File: config.mk
export PLATFORM = asap7
export DESIGN_NAME = reg_scoreboard
export DESIGN_NICKNAME = d
export VERILOG_FILES = /design/src/rtl/sb_pkg.sv /design/src/rtl/sb_entry.sv /design/src/rtl/reg_scoreboard.sv
export SDC_FILE = /design/constraint.sdc
export NUM_CORES = 1
export LEC_CHECK = 0
export ABC_AREA = 1
export BUFFER_PORTS_ARGS = -buffer_cell BUFx4_ASAP7_75t_R
export CORE_MARGIN = 1
export CORE_UTILIZATION = 62
export CORNER = TC
export CTS_BUF_LIST = BUFx4_ASAP7_75t_R
export DETAILED_ROUTE_END_ITERATION = 6
export GPL_TIMING_DRIVEN = 0
export PLACE_DENSITY = 0.84
export REMOVE_ABC_BUFFERS = 1
export SLEW_MARGIN = 20
export SYNTH_ARGS = -nofsm -noshare
export SYNTH_HDL_FRONTEND = slang
export SYNTH_SLANG_ARGS = --single-unit
File: constraint.sdc
# times in ps, capacitances in fF
create_clock -name clk -period 395 [get_ports clk]
set_input_delay 19.75 -clock clk [delete_from_list [all_inputs] [get_ports clk]]
set_output_delay 19.75 -clock clk [all_outputs]
set_load 1 [all_outputs]
File: src/rtl/sb_pkg.sv
// Shared definitions for the register write scoreboard.
// The decoder also uses the LAT_* constants to drive issue_lat.
package sb_pkg;

  localparam int NREG = 8;
  localparam int AW   = 3;
  localparam int LATW = 3;

  typedef logic [LATW-1:0] lat_t;
  typedef logic [AW-1:0]   reg_idx_t;

  // Producer latencies: cycles until a result can be forwarded.
  localparam lat_t LAT_ALU  = 3'd0;
  localparam lat_t LAT_LOAD = 3'd1;
  localparam lat_t LAT_MUL  = 3'd4;

  // Operation a single counter performs on the next edge.
  typedef enum logic [1:0] {
    CNT_HOLD  = 2'd0,
    CNT_DEC   = 2'd1,
    CNT_CLEAR = 2'd2,
    CNT_SET   = 2'd3
  } cnt_op_e;

  // A register is pending while its counter is non-zero.
  function automatic logic is_pending(input lat_t c);
    return c != '0;
  endfunction

endpackage

File: src/rtl/sb_entry.sv
// One scoreboard counter: a new record overrides an early writeback,
// which overrides the normal per-cycle countdown.
module sb_entry
  import sb_pkg::*;
(
  input  logic clk,
  input  logic rst,
  input  logic set,
  input  lat_t set_val,
  input  logic clr,
  output lat_t cnt,
  output lat_t cnt_next
);

  lat_t    cnt_q;
  lat_t    cnt_d;
  cnt_op_e op;

  // Choose this cycle's counter operation in priority order.
  always_comb begin
    op = CNT_HOLD;
    if (set) begin
      op = CNT_SET;
    end else if (clr && is_pending(cnt_q)) begin
      op = CNT_CLEAR;
    end else if (is_pending(cnt_q)) begin
      op = CNT_DEC;
    end
  end

  // Compute the next counter value from the chosen operation.
  always_comb begin
    cnt_d = cnt_q;
    unique case (op)
      CNT_SET:   cnt_d = set_val;
      CNT_CLEAR: cnt_d = '0;
      CNT_DEC:   cnt_d = cnt_q - 1'b1;
      CNT_HOLD:  cnt_d = cnt_q;
    endcase
  end

  // Counter register with synchronous reset.
  always_ff @(posedge clk) begin
    if (rst) begin
      cnt_q <= '0;
    end else begin
      cnt_q <= cnt_d;
    end
  end

  assign cnt      = cnt_q;
  assign cnt_next = cnt_d;

endmodule

File: src/rtl/reg_scoreboard.sv
// Writer-side hazard tracker: one countdown per architectural register,
// a combinational stall for RAW/WAW hazards against the ID instruction,
// and registered busy/idle status.
module reg_scoreboard
  import sb_pkg::*;
(
  input  logic            clk,
  input  logic            rst,
  input  logic            issue_valid,
  input  logic            issue_wr,
  input  logic [AW-1:0]   issue_rd,
  input  logic [LATW-1:0] issue_lat,
  input  logic            flush,
  input  logic [AW-1:0]   rs1,
  input  logic [AW-1:0]   rs2,
  input  logic            use_rs1,
  input  logic            use_rs2,
  input  logic            wb_valid,
  input  logic [AW-1:0]   wb_rd,
  output logic            stall,
  output logic [NREG-1:0] busy,
  output logic            idle
);

  lat_t            cnt      [NREG];
  lat_t            cnt_next [NREG];
  logic [NREG-1:0] set_vec;
  logic [NREG-1:0] clr_vec;
  logic            raw;
  logic            waw;
  logic            accept;
  logic [NREG-1:0] busy_d;
  logic [NREG-1:0] busy_q;
  logic            idle_d;
  logic            idle_q;

  // Hazard detection and the decision to record the ID instruction's write.
  always_comb begin
    raw    = (use_rs1 && is_pending(cnt[rs1])) ||
             (use_rs2 && is_pending(cnt[rs2]));
    waw    = issue_valid && issue_wr && (cnt[issue_rd] > issue_lat);
    stall  = issue_valid && !flush && (raw || waw);
    accept = issue_valid && !flush && !stall && issue_wr && (issue_lat != '0);
  end

  // Decode the record and early-writeback targets into one-hot strobes.
  always_comb begin
    set_vec = '0;
    clr_vec = '0;
    if (accept) begin
      set_vec[issue_rd] = 1'b1;
    end
    if (wb_valid) begin
      clr_vec[wb_rd] = 1'b1;
    end
  end

  for (genvar i = 0; i < NREG; i++) begin : g_entry
    sb_entry u_entry (
      .clk      (clk),
      .rst      (rst),
      .set      (set_vec[i]),
      .set_val  (issue_lat),
      .clr      (clr_vec[i]),
      .cnt      (cnt[i]),
      .cnt_next (cnt_next[i])
    );
  end

  // Status follows the counters' next values so it lines up with them.
  always_comb begin
    busy_d = '0;
    for (int i = 0; i < NREG; i++) begin
      busy_d[i] = is_pending(cnt_next[i]);
    end
    idle_d = (busy_d == '0);
  end

  // Busy/idle status registers.
  always_ff @(posedge clk) begin
    if (rst) begin
      busy_q <= '0;
      idle_q <= 1'b1;
    end else begin
      busy_q <= busy_d;
      idle_q <= idle_d;
    end
  end

  assign busy = busy_q;
  assign idle = idle_q;

endmodule
==> out/metrics.yaml, run 1 <==
wl_m3_microns: 439
synth_flop_cell: "DFFHQNx1"
start_kind: "flip-flop"
drive_above_1_share_pct: 30.0
grt_max_degree: 25
critPathKind: "reg2reg"
clock.fmax_mhz: 2560
hpwl_microns: 645
htreeDepth: 2
synth_area_sq_um: 45.9
m4_length_microns: 99
instances_no_fill: 515
cts_root_buf: "BUFx4"
placementRows: 31
yosysTopAreaCell: "DFFHQNx1"
holdCritPathClass: "in2reg"
nFillCells: 366
dieWidth_microns: 10.6
clock_sinks: 33
yosysMostFrequentCell: "NOR2x1"
wl_per_cell_microns: 1.73
ios: 33
worstPathMaxFanout: 6
yosysTopAreaCellShare_pct: 21.0
ys_ff_latch: 33
cap_violations: 0
maxSlewViolCount: 0
arrival_ps: 436
seqPwrFrac_pct: 37.9
cts.path.max_buffers: 2
wl_m2_microns: 329
dp.cells: 476
fin_util_pct: 74.3
vias: 3468
drt_iter0_drc: 29
synth.cells.most_frequent: "NOR2x1, INVx1, AOI21x1"
period_share_pct: 99.0
ant_nets: 0
core_area_sq_um: 71.4
cts_buffers: 5
place.gp.congestion: 0.563
io_buffers: 32
design_area_sq_um: 53.1
p_int_w: 0.000196
syn_area_per_cell_sq_um: 0.116
setup_viol: 0
setup_ws_ps: 3.93
drt_wl_total_microns: 891
nets: 475
synth_warnings: 1
powerDensity_nw_per_um2: 5900
drc_errors: 0
switchingPower_w: 0.000117
place_ws_ps: -86.1
dieHeight_microns: 10.6
cts_tree: "built"
clockPowerShare_pct: 19.9
pwr-share-comb_pct: 42.2
vias_per_cell: 6.73
die_area_sq_um: 112
status: "complete, no violations"
required_ps: 440
ff_latch_area_sq_um: 9.62
swShare_pct: 37.4
syn_inst: 397
groute.usage.overall_pct: 9.94
finalHoldViolCount: 0
seq_area_frac_synth_pct: 21.0
place_area_sq_um: 48.6
initial_core_util_pct: 64.3
ir_worst_vdd_uv: 1620
ys_types: 32
leakage_nw: 49.7
grt_overflow: 0
worstMarginPinSlew_ps: 135
multi_input_area_sq_um: 31.8
diodes: 0
syn_to_final_growth_pct: 15.6
slew_headroom_pct: 57.9
grt_pass1_vias: 3169
finClkSkew_ps: 3.60
first_pass_iters: 2
cts.clk_slew.worst_paths_ps: 24
synthArstFlopShare_pct: 0
end_kind: "flip-flop"
clk_latency_ps: 56
fin_crit_ps: 391
synth.area.top_cells: "DFFHQNx1, AOI21x1, NOR2x1, OAI21x1, NOR3x1"
grt_pass1_wl_mm: 1.44
rsz0062_at_grt: "yes"
==> critical path, stage by stage, from the launching register on <==
cell and delay [ps]:
DFFHQNx1 66, NOR2x1 22, INVx1 15, AOI21x1 17, OAI21x1 17, NAND2x1 19
OAI21x1 16, INVx2 11, OAI21x1 24, NAND3x2 36, BUFx6f 32, NOR3x1 16
AOI21x1 24, NAND3x1 18, NOR2x1 16, NAND2x1 13, OAI21x1 13
==> timing repair <==
action	in CTS	in global routing
pin swaps	2	19
setup buffers	17	13
endpoints found under the setup margin	13	1
resized for setup	1	11
cloned	1	0
hold buffers	0	0
==> area by class of cell <==
type / count / area share (%)
tap: 62 / 3.41
inverter: 64 / 5.63
sequential: 33 / 18.1
clock inverter: 3 / 0.385
clock buffer: 5 / 0.962
timing repair buffer: 62 / 11.6
multi-input combinational: 286 / 59.8
==> cells by family (layout without fill, tap and decap cells) <==
| group | count (synthesis) | in the layout | synth area share, % |
|---|---|---|---|
| and+or+nand+nor | 180 | 181 | 40.3 |
| AOI/OAI and AO/OA | 99 | 99 | 24.8 |
| buffers and inverters | 79 | 134 | 11.8 |
| DFF | 33 | 33 | 21.0 |
| xor gates and xnor gates | 6 | 6 | 2.10 |
==> stage by stage <==
step / setup TNS, ps / total power, W / hold WS [ps]
after floorplan: -43.2 / 0.000212 / 17.1
after global placement: -467 / 0.000241 / 67.1
after detailed placement: -515 / 0.000242 / 67.7
after CTS: 0 / 0.000306 / 5.34
after global routing: -13.7 / 0.000322 / 5.04
final: 0 / 0.000313 / 4.39
==> layer usage <==
layer,share of wire (%),GRT usage (%),vias up
M7,0,0,-
M6,0,0,0
M5,2.4,2.45,0
M4,11,2.25,21
M3,49,20.1,209
M2,37,23.3,1855
M1,-,-,1383
==> state kept, by name, indices dropped and copies added (netlist names) <==
register and cells:
g_entry.u_entry.cnt 24, busy 8, idle 1
==> path summary, 6_finish.rpt <==
path	cells past startpoint	startpoint	slack (ps)	end
worst min-delay path	2	rst	4	g_entry[0].u_entry.cnt[1]
worst min register to register	2	g_entry[7].u_entry.cnt[0]	77	g_entry[7].u_entry.cnt[0]
worst max-delay path	16	g_entry[0].u_entry.cnt[2]	4	idle
worst max register to register	16	g_entry[0].u_entry.cnt[2]	4	idle
==> cell usage in the layout (no fill, tap or decap) <==
cell / instances
OR3x1: 9
XOR2x2: 5
AND4x1: 2
AO21x1: 8
NOR3x2: 4
INVx1: 56
AOI21x1: 47
NAND3x1: 5
AND2x2: 26
AOI211x1: 1
NAND2x1: 19
NOR3x1: 13
NOR2x2: 16
NAND3x2: 2
OR2x2: 1
DFFHQNx1: 33
INVx3: 1
BUFx3: 25
NAND2x2: 1
BUFx4: 37
INVx2: 7
OA211x2: 2
NOR2x1: 57
OAI21x1: 40
XNOR2x2: 1
BUFx6f: 5
AND3x1: 26
INVx4: 3
OAI22x1: 1
==> power by group through the flow <==
| stage | clock [W] | sequential, W | combinational [W] |
|---|---|---|---|
| floorplan | 0 | 0.000124 | 0.0000877 |
| global placement | 0 | 0.000125 | 0.000116 |
| detailed placement | 0 | 0.000125 | 0.000117 |
| CTS | 0.0000621 | 0.000119 | 0.000125 |
| global route | 0.0000653 | 0.000119 | 0.000138 |
| finish | 0.0000623 | 0.000119 | 0.000132 |
Power figures use the tool's default switching activity.
==> inputs of run 2 (changes only) <==
--- a/config.mk
+++ b/config.mk
@@ -5,10 +5,9 @@
 export SDC_FILE = /design/constraint.sdc
 export NUM_CORES = 1
 export LEC_CHECK = 0
-export ABC_AREA = 1
 export BUFFER_PORTS_ARGS = -buffer_cell BUFx4_ASAP7_75t_R
 export CORE_MARGIN = 1
-export CORE_UTILIZATION = 62
+export CORE_UTILIZATION = 61
 export CORNER = TC
 export CTS_BUF_LIST = BUFx4_ASAP7_75t_R
 export DETAILED_ROUTE_END_ITERATION = 6
==> out/metrics.yaml, run 2 <==
status: "complete, no violations"
seqPwrFrac_pct: 42.8  # +4.9 points
slew_headroom_pct: 66.5  # +8.6 points
synth.cells.most_frequent: "DFFHQNx1, INVx1, AOI21x1"
finClkSkew_ps: 4.09  # +0.496 ps
highest_layer: "M5"
dieWidth_microns: 9.80  # -7.6%
layout_common_cells: "BUFx4, INVx1, AOI21x1, DFFHQNx1, NAND2x1"
wl_m3_microns: 383  # -13%
critPathKind: "reg2reg"
start_kind: "flip-flop"
place_area_sq_um: 40.2  # -17%
ir_worst_vdd_uv: 1680  # +4.0%
pwr-share-comb_pct: 33.4  # -8.8 points
vias: 2887  # -17%
fin_crit_ps: 390  # -1.12 ps
ant_nets: 0  # unchanged
vias_per_cell: 7.35  # +9.1%
io_buffers: 32  # unchanged
drc_errors: 0  # unchanged
m4_length_microns: 83  # -16%
ff2ff_path_depth: 10  # -6
syn_area_per_cell_sq_um: 0.124  # +7.2%
rsz0062_at_grt: "no"
place.gp.congestion: 0.538  # -4.4%
syn_to_final_growth_pct: 14.7
min-delay-start: "issue_lat[0]"
clock.fmax_mhz: 2560  # +0.29%
initial_core_util_pct: 63.5  # -0.80 points
seq_area_frac_synth_pct: 26.0  # +5.0 points
swShare_pct: 31.8  # -5.6 points
grt_pass1_vias: 2639  # -17%
finalHoldViolCount: 0  # unchanged
synth_warnings: 1  # unchanged
hpwl_microns: 550  # -15%
wl_m2_microns: 268  # -19%
drt_wl_total_microns: 755  # -15%
die_area_sq_um: 96.0  # -15%
fin_util_pct: 72.8  # -1.5 points
setup_viol: 0  # unchanged
cts.path.max_buffers: 2  # unchanged
setup_tns_ps: 0  # unchanged
synth_flop_cell: "DFFHQNx1"
placementRows: 28  # -9.7%
ys_types: 37  # +16%
grt_overflow: 0  # unchanged
arrival_ps: 434  # -3 ps
design_area_sq_um: 42.5  # -20%
nets: 359  # -24%
drt_iter0_drc: 22  # -24%
layout_commonest_cell: "BUFx4"
clock_sinks: 33  # unchanged
end_kind: "flip-flop"
syn_inst: 299  # -25%
synth_area_sq_um: 37.1  # -19%
rr_endpoint: "idle"
largest_reg_flops: 24  # unchanged
wl_per_cell_microns: 1.92  # +11%
cap_violations: 0  # unchanged
clockPowerShare_pct: 23.9  # +4.0 points
grt_max_degree: 31  # +24%
ios: 33  # unchanged
switchingPower_w: 0.0000862  # -26%
power.total_w: 0.000271  # -13%
holdCritPathClass: "in2reg"
period_share_pct: 98.7  # -0.28 points
worstPathMaxFanout: 7  # +1
core_area_sq_um: 58.4  # -18%
leakage_nw: 39.8  # -20%
holdPathEnd: "g_entry[7].u_entry.cnt[0]"
groute.usage.overall_pct: 9.72  # -0.22 points
dieHeight_microns: 9.80  # -7.6%
yosysMostFrequentCell: "DFFHQNx1"
cts_buffers: 5  # unchanged
drive_above_1_share_pct: 35.0  # +5.0 points
r2r_slack_ps: 5  # about the same
cts_tree: "built"
yosysTopAreaCellShare_pct: 26.0  # +5.0 points
powerDensity_nw_per_um2: 6380  # +8.1%
grt_pass1_wl_mm: 1.21  # -16%
min_path_cells: 3  # +1
worstMarginPinSlew_ps: 107  # -27.4 ps
rr_startpoint: "g_entry[7].u_entry.cnt[0]"
htreeDepth: 2  # unchanged
synthArstFlopShare_pct: 0  # unchanged
required_ps: 439  # about the same
diodes: 0  # unchanged
p_int_w: 0.000185  # -5.6%
synth.area.top_cells: "DFFHQNx1, AOI21x1, NAND2x1, AO21x1, AND3x1"
cts.clk_slew.worst_paths_ps: 23  # about the same
maxSlewViolCount: 0  # unchanged
clk_latency_ps: 56  # about the same
first_pass_iters: 6  # +4
yosysTopAreaCell: "DFFHQNx1"
ys_ff_latch: 33  # unchanged
cts_root_buf: "BUFx4"
==> run 2: timing repair <==
action	in CTS	in global routing
gates resized for setup	2	7
pin swaps	1	2
hold buffers	0	0
setup buffers	8	6
endpoints found under the setup margin	34	7
endpoints found under the hold margin	0	0
==> run 2: critical path, stage by stage (launching register included) <==
cell,delay (ps)
DFFHQNx2,77
AND2x2,30
AO21x1,23
OA221x2,33
AOI21x1,14
AND5x1,42
OR4x2,27
BUFx3,29
OA31x2,34
AND5x1,44
AO31x2,22
==> run 2: power by group through the flow <==
stage	sequential, W	combinational [W]	clock (W)
after floorplan	0.000120	0.0000576	0
after global placement	0.000121	0.0000792	0
after detailed placement	0.000121	0.0000799	0
after CTS	0.000116	0.0000864	0.0000638
after global routing	0.000116	0.0000938	0.0000670
final	0.000116	0.0000905	0.0000647
==> run 2: how the worst max path moves through the flow <==
stage	startpoint	end	slack (ps)	cells after the start
after floorplan	g_entry[7].u_entry.cnt[0]	idle	-53	9
after global placement	issue_rd[2]	idle	-93	10
after detailed placement	issue_rd[2]	idle	-95	10
after CTS	g_entry[6].u_entry.cnt[0]	g_entry[7].u_entry.cnt[1]	3	10
after global routing	g_entry[5].u_entry.cnt[2]	g_entry[7].u_entry.cnt[1]	0.2	11
final	g_entry[7].u_entry.cnt[0]	idle	5	10
==> run 2: area by class of cell <==
cell class / count / area (sq um)
multi-input cells: 217 / 24.3
fillers: 326 / 15.9
flip-flops and latches: 33 / 9.68
repair buffers: 46 / 4.61
well taps: 56 / 1.63
inverters: 33 / 1.53
clock buffers: 6 / 0.612
clock inverters: 2 / 0.131
==> run 2: per-stage QoR <==
| step | hold WS, ps | setup slack, ps | std cells |
|---|---|---|---|
| 2_1_floorplan | 14.5 | -53.4 | 283 |
| 3_3_place_gp | 69.7 | -93.3 | 371 |
| 3_5_place_dp | 70.3 | -95.2 | 371 |
| 4_1_cts | 8.81 | 2.70 | 387 |
| 5_1_grt | 7.51 | 0.161 | 393 |
| 6_report | 6.86 | 5.05 | 393 |
==> run 2: per-layer routing <==
metal | vias to the layer above | global-route usage [%]
M7 | - | 0
M6 | 0 | 0
M5 | 0 | 2.36
M4 | 22 | 2.93
M3 | 190 | 20.0
M2 | 1547 | 21.7
M1 | 1128 | -
==> run 2: kinds of logic after synthesis <==
family          Yosys count  synth area share, %
compound gates           78                 25.8
flops                    33                 26.0
simple gates            131                 35.9
xor+xnor                  8                 3.46
buf+inv                  49                 8.89
==> inputs of run 3 (changes only) <==
--- a/config.mk
+++ b/config.mk
@@ -7,12 +7,12 @@
 export LEC_CHECK = 0
 export BUFFER_PORTS_ARGS = -buffer_cell BUFx4_ASAP7_75t_R
 export CORE_MARGIN = 1
-export CORE_UTILIZATION = 61
+export CORE_UTILIZATION = 55
 export CORNER = TC
 export CTS_BUF_LIST = BUFx4_ASAP7_75t_R
 export DETAILED_ROUTE_END_ITERATION = 6
 export GPL_TIMING_DRIVEN = 0
-export PLACE_DENSITY = 0.84
+export PLACE_DENSITY = 0.8
 export REMOVE_ABC_BUFFERS = 1
 export SLEW_MARGIN = 20
 export SYNTH_ARGS = -nofsm -noshare
==> constraint.sdc (replaced) <==
# times in ps, capacitances in fF
create_clock -name clk -period 350 [get_ports clk]
set_input_delay 17.5 -clock clk [delete_from_list [all_inputs] [get_ports clk]]
set_output_delay 17.5 -clock clk [all_outputs]
set_load 1 [all_outputs]
==> out/metrics.yaml, run 3 (synthesis results as in run 2) <==
clock_sinks: 33  # unchanged
io_buffers: 32  # unchanged
start_kind: "flip-flop"
cts_root_buf: "BUFx4"
violations: "negative setup slack"
cts.clk_slew.worst_paths_ps: 21  # -2 ps
layout_commonest_cell: "BUFx4"
max_stage_delay_ps: 68  # -9 ps
min-delay-start: "issue_lat[1]"
wl_m2_microns: 265  # -1.1%
finalHoldViolCount: 0  # unchanged
setup_ws_ps: -30.6  # -35.7 ps
ir_worst_vdd_uv: 1780  # +5.7%
placementRows: 30  # +7.1%
initial_core_util_pct: 56.1  # -7.4 points
crit_path_end: "idle"
worstPathMaxFanout: 6  # -1
layout_common_cells: "BUFx4, INVx1, AOI21x1"
die_area_sq_um: 104  # +8.6%
drc_errors: 0  # unchanged
r2r_slack_ps: -31  # -36 ps
grt_overflow: 0  # unchanged
setup_viol: 33  # +33
ctsHoldBuffers: 0  # unchanged
worstMarginPinSlew_ps: 103  # -3.84 ps
finClkSkew_ps: 3.79  # -0.300 ps
period_share_pct: 109  # +10 points
rr_startpoint: "g_entry[3].u_entry.cnt[2]"
ff2ff_path_depth: 9  # -1
place.gp.congestion: 0.554  # +2.9%
hpwl_microns: 561  # +1.9%
drt_wl_total_microns: 794  # +5.2%
cap_violations: 0  # unchanged
diodes: 0  # unchanged
first_pass_iters: 4  # -2
dieHeight_microns: 10.2  # +4.2%
dieWidth_microns: 10.2  # +4.2%
leakage_nw: 43.4  # +9.2%
ant_nets: 0  # unchanged
grt_max_degree: 31  # unchanged
status: "finished with violations"
groute.usage.overall_pct: 9.97  # +0.25 points
nFillCells: 368  # +13%
critPathKind: "reg2reg"
path_cells: "OR2x2 > OA222x2 > NAND3x1 > AO33x2 > OR4x2 > BUFx4f > OR3x1 > AND5x2 > AO31x2"
holdCritPathClass: "in2reg"
arrival_ps: 432  # -2 ps
power.total_w: 0.000311  # +15%
drive_above_1_share_pct: 39.4  # +4.4 points
drt_iter0_drc: 82  # +270%
fin_crit_ps: 381  # -9.33 ps
dp.cells: 375  # +1.1%
core_area_sq_um: 66.0  # +13%
cts.path.max_buffers: 2  # unchanged
required_ps: 401  # -37 ps
ios: 33  # unchanged
m4_length_microns: 93  # +12%
whs_ps: 5.72  # -1.14 ps
grt_pass1_vias: 2829  # +7.2%
rsz0062_at_grt: "yes"
cpMaxStageDelayCell: "DFFHQNx1"
clk_latency_ps: 56  # about the same
powerDensity_nw_per_um2: 6970  # +9.3%
clock.fmax_mhz: 2630  # +2.5%
vias_per_cell: 7.22  # -1.7%
largest_reg_flops: 24  # unchanged
grt_pass1_wl_mm: 1.29  # +6.8%
setup_tns_ps: -508  # -508 ps
instances_no_fill: 413  # +5.1%
rr_endpoint: "idle"
maxSlewViolCount: 0  # unchanged
crit_path_start: "g_entry[3].u_entry.cnt[2]"
slew_headroom_pct: 67.7  # +1.2 points
syn_to_final_growth_pct: 20.3
cts_tree: "built"
cts_buffers: 5  # unchanged
wl_m3_microns: 410  # +7.0%
vias: 2982  # +3.3%
nets: 375  # +4.5%
htreeDepth: 2  # unchanged
wl_per_cell_microns: 1.92  # about the same
end_kind: "flip-flop"
-- run 3: worst min-delay path by stage --
| stage | end | slack (ps) | depth (start not counted) |
|---|---|---|---|
| 6_report | g_entry[4].u_entry.cnt[1] | 6 | 3 |
| 5_1_grt | g_entry[4].u_entry.cnt[1] | 5 | 3 |
| 4_1_cts | g_entry[3].u_entry.cnt[0] | 5 | 3 |
| 3_5_place_dp | g_entry[4].u_entry.cnt[1] | 68 | 3 |
| 3_3_place_gp | g_entry[4].u_entry.cnt[1] | 68 | 3 |
| 2_1_floorplan | busy[1] | 12 | 1 |
-- run 3: per-stage QoR --
| stage | cell area (sq um) | util (%) | worst slack (ps) |
|---|---|---|---|
| after floorplan | 35.3 | - | -98.4 |
| after global placement | 40.3 | 61.1 | -135 |
| after detailed placement | 40.3 | 61.1 | -139 |
| after CTS | 44.1 | 66.8 | -28.2 |
| after global routing | 44.6 | 67.5 | -35.9 |
| final | 44.6 | 67.5 | -30.6 |
-- run 3: cell type report --
cell class,instances,area (sq um),share of cell area (%)
sequential,33,9.70,21.7
tap,60,1.75,3.92
clock inverter,2,0.117,0.262
inverter,33,1.53,3.43
multi-input combinational,217,24.8,55.6
clock buffer,6,0.612,1.37
timing repair buffer,62,6.11,13.7
-- run 3: repair_timing --
action                     CTS  global route
cloned                       0             0
pin swaps                   19            16
gates resized for setup     17             2
setup endpoints to repair   34            34
setup buffers               27             3
-- run 3: power by group --
part           leakage (nW)  internal [W]  switching [W]
clock network         0.819     0.0000322      0.0000383
registers              7.52      0.000124     0.00000576
logic                  35.1     0.0000574      0.0000534
-- run 3: worst max-delay path: cells and delay by family (launching register included) --
family,cells,cell delay (ps)
AO/OA/AOI/OAI,3,104
flip-flops,1,68
AND/OR/NAND/NOR,5,171
buffers and inverters,1,31
-- run 3: routing by layer --
layer	part of all wire, %	GRT usage (%)
M2	33	21.3
M3	52	21.1
M4	12	3.00
M5	3.0	2.84
M6	0	0
M7	0	0
